`config.mk`:
```
export PLATFORM = ihp-sg13g2
export DESIGN_NAME = cache_fill_fsm
export DESIGN_NICKNAME = d
export VERILOG_FILES = /design/src/rtl/cache_fill_fsm.sv
export SDC_FILE = /design/constraint.sdc
export NUM_CORES = 1
export LEC_CHECK = 0
export BUFFER_PORTS_ARGS = -buffer_cell sg13g2_buf_2
export CAP_MARGIN = 20
export CELL_PAD_IN_SITES_DETAIL_PLACEMENT = 0
export CELL_PAD_IN_SITES_GLOBAL_PLACEMENT = 2
export CORE_MARGIN = 30
export CORE_UTILIZATION = 27
export CTS_BUF_LIST = sg13g2_buf_4
export DETAILED_ROUTE_END_ITERATION = 16
export GPL_TIMING_DRIVEN = 0
export PLACE_DENSITY_LB_ADDON = 0.12
export RECOVER_POWER = 100
export SYNTH_ARGS = -nofsm -noshare
export SYNTH_HDL_FRONTEND = slang
export SYNTH_SLANG_ARGS = --single-unit
```
`constraint.sdc`:
```
create_clock -name clk -period 1.7 [get_ports clk]
set_input_delay 0.085 -clock clk [delete_from_list [all_inputs] [get_ports clk]]
set_output_delay 0.085 -clock clk [all_outputs]
set_load 0.02 [all_outputs]
```
`src/rtl/cache_fill_fsm.sv`:
```
// Cache line fill controller: on a miss, issues eight word reads for the
// missing 16-byte block and writes the returned words into the data array.
module cache_fill_fsm (
  input  logic        clk,
  input  logic        rst_n,
  input  logic        miss_detected,
  input  logic [15:0] miss_address,
  input  logic        memory_data_valid,
  input  logic [15:0] memory_data,
  output logic        fsm_busy,
  output logic        memory_enable,
  output logic [15:0] memory_address,
  output logic        write_data_array,
  output logic [2:0]  fill_word,
  output logic [15:0] fill_data,
  output logic        write_tag_array,
  output logic [11:0] fill_block
);

  typedef enum logic {
    S_IDLE = 1'b0,
    S_FILL = 1'b1
  } state_t;

  state_t      r_state;
  state_t      w_next_state;
  logic [3:0]  r_req_cnt;
  logic [3:0]  r_rcv_cnt;
  logic [11:0] r_fill_block;
  logic        w_req_active;
  logic        w_rcv;

  // NOTE: state updates use non-blocking assignments so every register
  // samples the pre-edge values, independent of statement order.
  always_ff @(posedge clk or negedge rst_n) begin
    if (!rst_n) begin
      r_state      <= S_IDLE;
      r_req_cnt    <= '0;
      r_rcv_cnt    <= '0;
      r_fill_block <= '0;
    end else begin
      r_state <= w_next_state;
      case (r_state)
        S_IDLE: begin
          if (miss_detected) begin
            r_fill_block <= miss_address[15:4];
            r_req_cnt    <= '0;
            r_rcv_cnt    <= '0;
          end
        end
        S_FILL: begin
          if (w_req_active) r_req_cnt <= r_req_cnt + 4'd1;
          if (w_rcv)        r_rcv_cnt <= r_rcv_cnt + 4'd1;
        end
        default: ;
      endcase
    end
  end

  // NOTE: every signal driven here gets a default first, so no path through
  // the block can leave a value unassigned and infer a latch.
  always_comb begin
    w_next_state     = r_state;
    w_req_active     = 1'b0;
    w_rcv            = 1'b0;
    fsm_busy         = 1'b0;
    memory_enable    = 1'b0;
    memory_address   = '0;
    write_data_array = 1'b0;
    fill_word        = '0;
    write_tag_array  = 1'b0;

    case (r_state)
      S_IDLE: begin
        if (miss_detected) w_next_state = S_FILL;
      end
      S_FILL: begin
        fsm_busy     = 1'b1;
        w_req_active = ~r_req_cnt[3];
        w_rcv        = memory_data_valid;
        if (w_req_active) begin
          memory_enable  = 1'b1;
          memory_address = {r_fill_block, r_req_cnt[2:0], 1'b0};
        end
        // Words return in request order, so the valid count is the word index.
        if (w_rcv) begin
          write_data_array = 1'b1;
          fill_word        = r_rcv_cnt[2:0];
          if (r_rcv_cnt == 4'd7) begin
            write_tag_array = 1'b1;
            w_next_state    = S_IDLE;
          end
        end
      end
      default: w_next_state = S_IDLE;
    endcase
  end

  assign fill_data  = memory_data;
  assign fill_block = r_fill_block;

endmodule
```
# Yosys cells after proc, flatten, opt, wreduce, memory -nomap -nowiden
# Index checks and enable logic that the tools add are counted.
# word_totals
regBits,21
latch_bits,0
ramBits,0
romBits,0
in_bits,36
output_inout_bits,51
word_cells,38
n_memories,0
# op_classes
n_addsub,2
multipliers,0
n_div,0
n_lt_le_gt_ge,0
n_eq_ne,4
shift,0
n_mux,23
n_bitwise,2
reduce_logical,3
# op_table
operator,n
16-bit two-way mux,2
4-bit case mux with 2 select lines,2
1-bit two-way mux,13
4-bit two-way mux,3
4-bit by 1-bit adder with 4-bit output (second input constant),2
3-bit two-way mux,2
2-bit AND reduction,3
4-bit by 3-bit == test with 1-bit output (second input constant),1
2-bit by 1-bit != test with 1-bit output (second input constant),2
2-bit != test (second input constant),1
1-bit inverter,2
1-bit case mux with 2 select lines,1

# Logic depth before layout (Yosys ltp)
# Gate-level depths: netlist of the first run.
# depth
word_depth,4
depth_mapped,5
depth_no_buf,3

# Least setup slack after synthesis of the first run
# No wires, ideal clock.
# synth_path
path_kind,flip-flop to flip-flop
start,register r_state
end,register r_rcv_cnt[3]
setup_ps,118
arrival_ps,819
t_required_ps,1582
path_slack_ps,762
path_stages_with_launch,5
n_path_buf,1
period_less_slack_ps,938
path_cell_list,dfrbpq_1 > buf_8 > nand4_1 > nor3_2 > a21o_1
# synth_between
elab_chain_cells,3
elab_cells_between_ends,6
classes_between,2 x eq/ne; 2 x mux; 1 x bitwise; 1 x reduce/logical
# synth_rtl
element,line_no,text
"start, declared",25,state_t r_state;
"start signal, assigned",42,r_state <= w_next_state;
1-bit two-way mux / 1-bit inverter (equally long branches),n/a,
2-bit by 1-bit != test with 1-bit output (no line) / 2-bit != test (equally long branches),n/a,
2-bit AND reduction (no line),n/a,
"end signal, assigned",53,if (w_rcv) r_rcv_cnt <= r_rcv_cnt + 4'd1;
"end, declared",28,logic [3:0] r_rcv_cnt;
# Several ways; a longest one is shown, not always the timed one.
# A chain may end at the register's enable or synchronous reset.

# Final worst setup path of the first run
# layout_path
start,register r_state
end,output port memory_address[9]
# layout_between
elab_chain_cells,1
# layout_rtl
element,line_no,text
16-bit two-way mux,73,case (r_state)
"end, declared",12,"output logic [15:0] memory_address,"
# Every way passes these cells.

==> results of run 1 <==
## flip-flops by register name (all words and copies together), names as in the netlist
name,flops
r_req_cnt,4
r_rcv_cnt,4
fill_block,12
r_state,1
## layer usage
layer	wire [µm]	part of all wire	GRT usage
Metal4	0	0	0
Metal3	2650	0.46	0.0624
Metal2	3060	0.54	0.0884
Metal5	0	0	0
## cell families after synthesis
family	count (synthesis)	share of synthesized area
simple gates	36	0.172
buf+inv	26	0.122
flops	21	0.529
mux	13	0.121
compound gates	6	0.0299
xor+xnor	3	0.0224
other cells	1	0.00373
## layout make-up
class                           instances  area (µm²)  share of cell area
Sequential cell                        21        1030               0.404
Tie cell                                1        7.26             0.00285
Buffer                                 21         169              0.0663
Clock inverter                          3        16.3             0.00642
Multi-Input combinational cell         58         664               0.261
Inverter                                5        29.0              0.0114
Clock buffer                            5        72.6              0.0285
Timing Repair Buffer                   71         557               0.219
## where the power goes
part / internal, µW / total (µW) / switching (µW)
clock network: 114 / 226 / 112
logic: 272 / 611 / 339
registers: 972 / 1070 / 101
## critical path, delay by kind of cell (launching register included)
family / cells / cell delay [ns]
buffers and inverters: 6 / 0.72
and+or+nand+nor: 2 / 0.31
DFF: 1 / 0.20
## synth_stat cells
cell / count
sg13g2_dfrbpq_1: 21
sg13g2_and2_1: 18
sg13g2_buf_1: 17
sg13g2_mux2_1: 13
sg13g2_nor2_1: 6
sg13g2_inv_1: 4
sg13g2_o21ai_1: 4
sg13g2_buf_8: 3
sg13g2_nand2b_1: 2
sg13g2_nand3_1: 2
sg13g2_xor2_1: 2
sg13g2_a21o_1: 1
sg13g2_a21oi_1: 1
sg13g2_and3_1: 1
sg13g2_buf_4: 1
sg13g2_inv_2: 1
sg13g2_nand2_1: 1
sg13g2_nand3b_1: 1
sg13g2_nand4_1: 1
sg13g2_nor2b_1: 1
sg13g2_nor3_2: 1
sg13g2_or2_1: 1
sg13g2_or3_1: 1
sg13g2_tielo: 1
sg13g2_xnor2_1: 1
## placed cells by master, fill, tap and decap left out, drive strengths merged
cell	count
a21o	1
mux2	13
nor3	1
nand4	1
inv	8
or3	1
nand2	1
nand3	2
nand2b	2
xor2	2
and3	1
nor2	6
and2	18
o21ai	4
a21oi	1
buf	97
nor2b	1
tielo	1
nand3b	1
or2	1
dfrbpq	21
xnor2	1
## worst max-delay path by stage
stage               cells after the start         startpoint                  endpoint
floorplan                               4  r_state$_DFF_PN0_  r_rcv_cnt[3]$_DFFE_PN0P_
detailed placement                      8  r_state$_DFF_PN0_        memory_address[10]
finish                                  8  r_state$_DFF_PN0_         memory_address[9]
global route                            8  r_state$_DFF_PN0_         memory_address[9]
CTS                                     8  r_state$_DFF_PN0_         memory_address[2]
global placement                        6  r_state$_DFF_PN0_         memory_address[3]
## through the flow
step / std cells / setup WS [ns]
5_1_grt: 185 / 0.0406
4_1_cts: 185 / 0.181
2_1_floorplan: 106 / 0.762
3_3_place_gp: 171 / 0.791
6_report: 185 / 0.191
3_5_place_dp: 177 / 0.409
==> flow_summary.toml, run 1 <==
[floorplan]
pin_count = 87
floorplan.die_area_um2 = 21000
die_h_um = 145
fp.dieW_um = 145
tapcell.inserted = 0
core.rowCount = 22
fp.coreArea_um2 = 7030
initial_core_util = 0.277

[global_route]
grt_use_total = 0.0370
grt_pass1_vias = 981
antenna_found_initial = 0
gr-total-overflow = 0
maximum_number_of_pins_on_one_net_before_global_route_repair = 9
grt_pass1_wl_mm = 8.21

[layout]
utilization = 0.362
post_route_cells_drive_above_1_share = 0.162
final_nets = 220
layout.cell_area.non_filler_um2 = 2540
n_antenna_cell = 0
syn2layout_area_growth_pct = 30.8
fillers = 492

[sta]
period_share = 0.888
setup-tns-final_ns = 0
rsz0062_at_grt = "false"
max_slew.worst_pin.slew_ns = 0.241
report.final.slew_viol_count = 0
max_slew_margin = 0.904
report.final.hold_viol_count = 0
fin_skew_ns = 0.00457
fmaxAchievable_ghz = 0.663
period_needed_ns = 1.51
fanout_violations = 0
holdWs_ns = 0.0525
report.final.setup_viol = 0

[setup_path]
r2r_end = "fill_block[7]$_DFFE_PN0P_"
critPathMaxStageDelay_ns = 0.20
crit_path_end_kind = "output pin"
critPathArrivalTime_ns = 1.42
r2r_start = "r_state$_DFF_PN0_"
reg2reg_depth = 7
cp_cell_sequence = "buf_8 -> buf_1 -> nand2b_1 -> inv_2 -> buf_1 -> buf_1 -> and2_1 -> buf_1"
start_kind = "register"
highest_delay_cell_along_the_critical_path = "sg13g2_dfrbpq_1"
criticalPathCategory = "register to output pin"
timing.critical_path.required_ns = 1.62
cp_max_fo = 8
critical_path.most_common_cell = "sg13g2_buf_1"
r2r_slack_ns = 0.32

[power]
finalPower_uw = 1910
pwr_density_cell_nw_per_um2 = 751
power.ir.vdd_worst_v = 0.00272
leakagePower_uw = 0.288

[routing]
routed_wl_mm = 5.70
average_vias_per_placed_instance = 4.65
vias_post_dr = 861
detail_route.iter0.violations = 24
drtAntennaViolNets = 0
drc = 0
avgRoutedWirePerCell_um = 30.8
drt_pre_antenna_iters = 3

[cts]
cts-hold-fix-buffers = 0
tritoncts = "done"
clkLatencyLatePin_ns = 0.19
cts_setup_buffers = 0
cts-htree-levels = 2
cts_max_path_buffers = 2
postCtsResizedCells = 0
path_clk_slew_ns = 0.05
clock_sink_count = 21
clock_buffer_count_from_cts = 5
cts.root.buffer_cell = "sg13g2_buf_4"

[placed_design]
port-buffer-count = 65
place.detailed.hpwl_mm = 5.08
place.gp.congestion = 0.592
post_dp_cell_area_um2 = 2580

[logic_synthesis]
avgSynthCellArea_um2 = 18.3
synth_top_cells_by_area = "sg13g2_dfrbpq_1, sg13g2_mux2_1, sg13g2_and2_1"
post_synth_inst_count = 106
synth-seq-cells = 21
synth_top_cell_by_area = "sg13g2_dfrbpq_1"
synthesis.area_um2 = 1950
synth_nets = 142
yosysTopAreaCellShare = 0.529
synth-warning-count = 1
ys_seq_area_frac = 0.529
synth.lib_cells_used.distinct = 25

[flow_run]
maxCapViolCount = 0

[min_path]
holdCritPathClass = "input port to register"
holdPathStages = 2
min_from = "miss_detected"
timing.hold.worst_endpoint = "r_req_cnt[3]$_DFFE_PN0P_"

[run_status]
status = "completed"
Power figures use the tool's default switching activity.
==> run 2, diff against run 1 <==
--- a/config.mk
+++ b/config.mk
@@ -17,4 +17,5 @@
 export PLACE_DENSITY_LB_ADDON = 0.12
 export RECOVER_POWER = 100
+export SETUP_SLACK_MARGIN = 0.05
 export SYNTH_ARGS = -nofsm -noshare
 export SYNTH_HDL_FRONTEND = slang
==> constraint.sdc (replaced) <==
create_clock -name clk -period 1.7 [get_ports clk]
set_input_delay 0.255 -clock clk [delete_from_list [all_inputs] [get_ports clk]]
set_output_delay 0.255 -clock clk [all_outputs]
set_load 0.02 [all_outputs]
==> run 2 against run 1 <==
  * Wire length up 0.11%
  * Highest routed layer unchanged
  * Die area did not move
  * Core utilization is 0.18 points higher
  * Worst hold slack improved by 0.17 ns
  * Clock-buffer cell count is the same
  * Design area is 0.50% higher
  * Sequential power about the same
  * Clock skew barely moved
  * Global-route usage is essentially flat
  * Maximum frequency shrank 1.0%
  * Sequential share of layout area shrank 0.20 points
==> flow_summary.toml, run 2 (synthesis results as in run 1) <==
[floorplan]
pin_count = 87
initial_core_util = 0.277
core.rowCount = 22
floorplan.die_area_um2 = 21000
fp.coreArea_um2 = 7030
tapcell.inserted = 0
fp.dieW_um = 145
die_h_um = 145

[layout]
post_route_cells_drive_above_1_share = 0.177
final_nets = 221
n_antenna_cell = 0
multi_input_comb_area_um2 = 664
post_layout_nonfiller_instances = 186
mostFrequentLayoutCell = "sg13g2_buf_1"
syn2layout_area_growth_pct = 31.4
fillers = 488
largest_register_ff_count = 12
area.sequential_um2 = 1030
utilization = 0.364
mostFrequentLayoutCells = "sg13g2_buf_1, sg13g2_buf_2, sg13g2_dfrbpq_1, sg13g2_and2_1, sg13g2_mux2_1"

[routing]
drt_pre_antenna_iters = 3
average_vias_per_placed_instance = 4.65
detail_route.iter0.violations = 28
drc = 0
routed_wl_mm = 5.71
drtAntennaViolNets = 0
vias_post_dr = 865
avgRoutedWirePerCell_um = 30.7

[global_route]
gr-total-overflow = 0
grt_pass1_vias = 985
grt_use_total = 0.0371
grt_pass1_wl_mm = 8.22
maximum_number_of_pins_on_one_net_before_global_route_repair = 9
antenna_found_initial = 0

[power]
finalPower_uw = 1920
pwr_density_cell_nw_per_um2 = 750
leakagePower_uw = 0.288
power.ir.vdd_worst_v = 0.00272

[sta]
fmaxAchievable_ghz = 0.656
fanout_violations = 0
period_share = 0.897
setup-tns-final_ns = 0
rsz0062_at_grt = "false"
period_needed_ns = 1.52
max_slew.worst_pin.slew_ns = 0.241
report.final.setup_viol = 0
report.final.slew_viol_count = 0
report.final.hold_viol_count = 0
max_slew_margin = 0.904
fin_skew_ns = 0.00456

[setup_path]
timing.critical_path.required_ns = 1.44
critPathArrivalTime_ns = 1.27
start_kind = "register"
crit_path_end_kind = "output pin"
cp_max_fo = 8
criticalPathCategory = "register to output pin"

[flow_run]
maxCapViolCount = 0

[placed_design]
port-buffer-count = 65
place.gp.congestion = 0.592
placedCellCount = 177
place.detailed.hpwl_mm = 5.08

[cts]
cts_max_path_buffers = 2
clock_sink_count = 21
clkLatencyLatePin_ns = 0.19
cts-hold-fix-buffers = 0
cts-htree-levels = 2
cts.root.buffer_cell = "sg13g2_buf_4"
path_clk_slew_ns = 0.05
clock_buffer_count_from_cts = 5
tritoncts = "done"

[run_status]
status = "completed"

[min_path]
holdCritPathClass = "input port to register"
[run 2: cell count changes in the layout (fill, tap and decap cells not counted)]
cell,delta
sg13g2_buf_2,+3
sg13g2_buf_1,-2
[run 2: worst paths after layout]
check                                             end  cells past startpoint  slack (ns)                     start
setup / recovery                    memory_address[7]                      8        0.18         r_state$_DFF_PN0_
hold / removal               r_req_cnt[3]$_DFFE_PN0P_                      2        0.22             miss_detected
setup reg to reg            fill_block[7]$_DFFE_PN0P_                      7        0.32         r_state$_DFF_PN0_
hold reg to reg              r_req_cnt[3]$_DFFE_PN0P_                      2        0.33  r_req_cnt[3]$_DFFE_PN0P_
max in group asynchronous  fill_block[11]$_DFFE_PN0P_                      3        0.96                     rst_n
min in group asynchronous    r_rcv_cnt[0]$_DFFE_PN0P_                      2        0.43                     rst_n
[run 2: cell type report]
class	instances	area share
Inverter	5	0.0114
Sequential cell	21	0.402
Tie cell	1	0.00284
Clock inverter	3	0.00639
Buffer	21	0.0660
Multi-Input combinational cell	58	0.260
Timing Repair Buffer	72	0.223
Clock buffer	5	0.0284
[run 2: stage by stage]
step | hold WS (ns) | setup slack, ns | instance area [µm²]
after global routing | 0.237 | 0.0584 | 2560
after CTS | 0.219 | 0.108 | 2670
final | 0.223 | 0.175 | 2560
after floorplan | 0.292 | 0.681 | 1950
after detailed placement | 0.312 | 0.239 | 2580
after global placement | 0.313 | 0.621 | 2530
[run 2: routing by layer]
metal / vias up / GRT usage / routed length, µm
Metal4: 0 / 0 / 0
Metal1: 498 / - / -
Metal5: - / 0 / 0
Metal3: 0 / 0.0626 / 2650
Metal2: 367 / 0.0884 / 3060
[run 2: worst max-delay path, stage by stage (launching register included)]
cell             delay, ns
sg13g2_dfrbpq_1       0.20
sg13g2_buf_8          0.08
sg13g2_buf_1          0.14
sg13g2_nand2b_1       0.12
sg13g2_inv_2          0.08
sg13g2_buf_1          0.11
sg13g2_buf_2          0.13
sg13g2_and2_1         0.10
sg13g2_buf_2          0.10
[run 2: where the power goes]
part,internal (µW),switching [µW],total [µW]
combinational,277,342,619
clock,114,112,226
sequential,972,101,1070
total,1360,555,1920
[run 2: timing repair]
item / in CTS / in global routing
setup buffers: 1 / 0
resized for setup: 0 / 1
setup endpoints to repair: 7 / 7
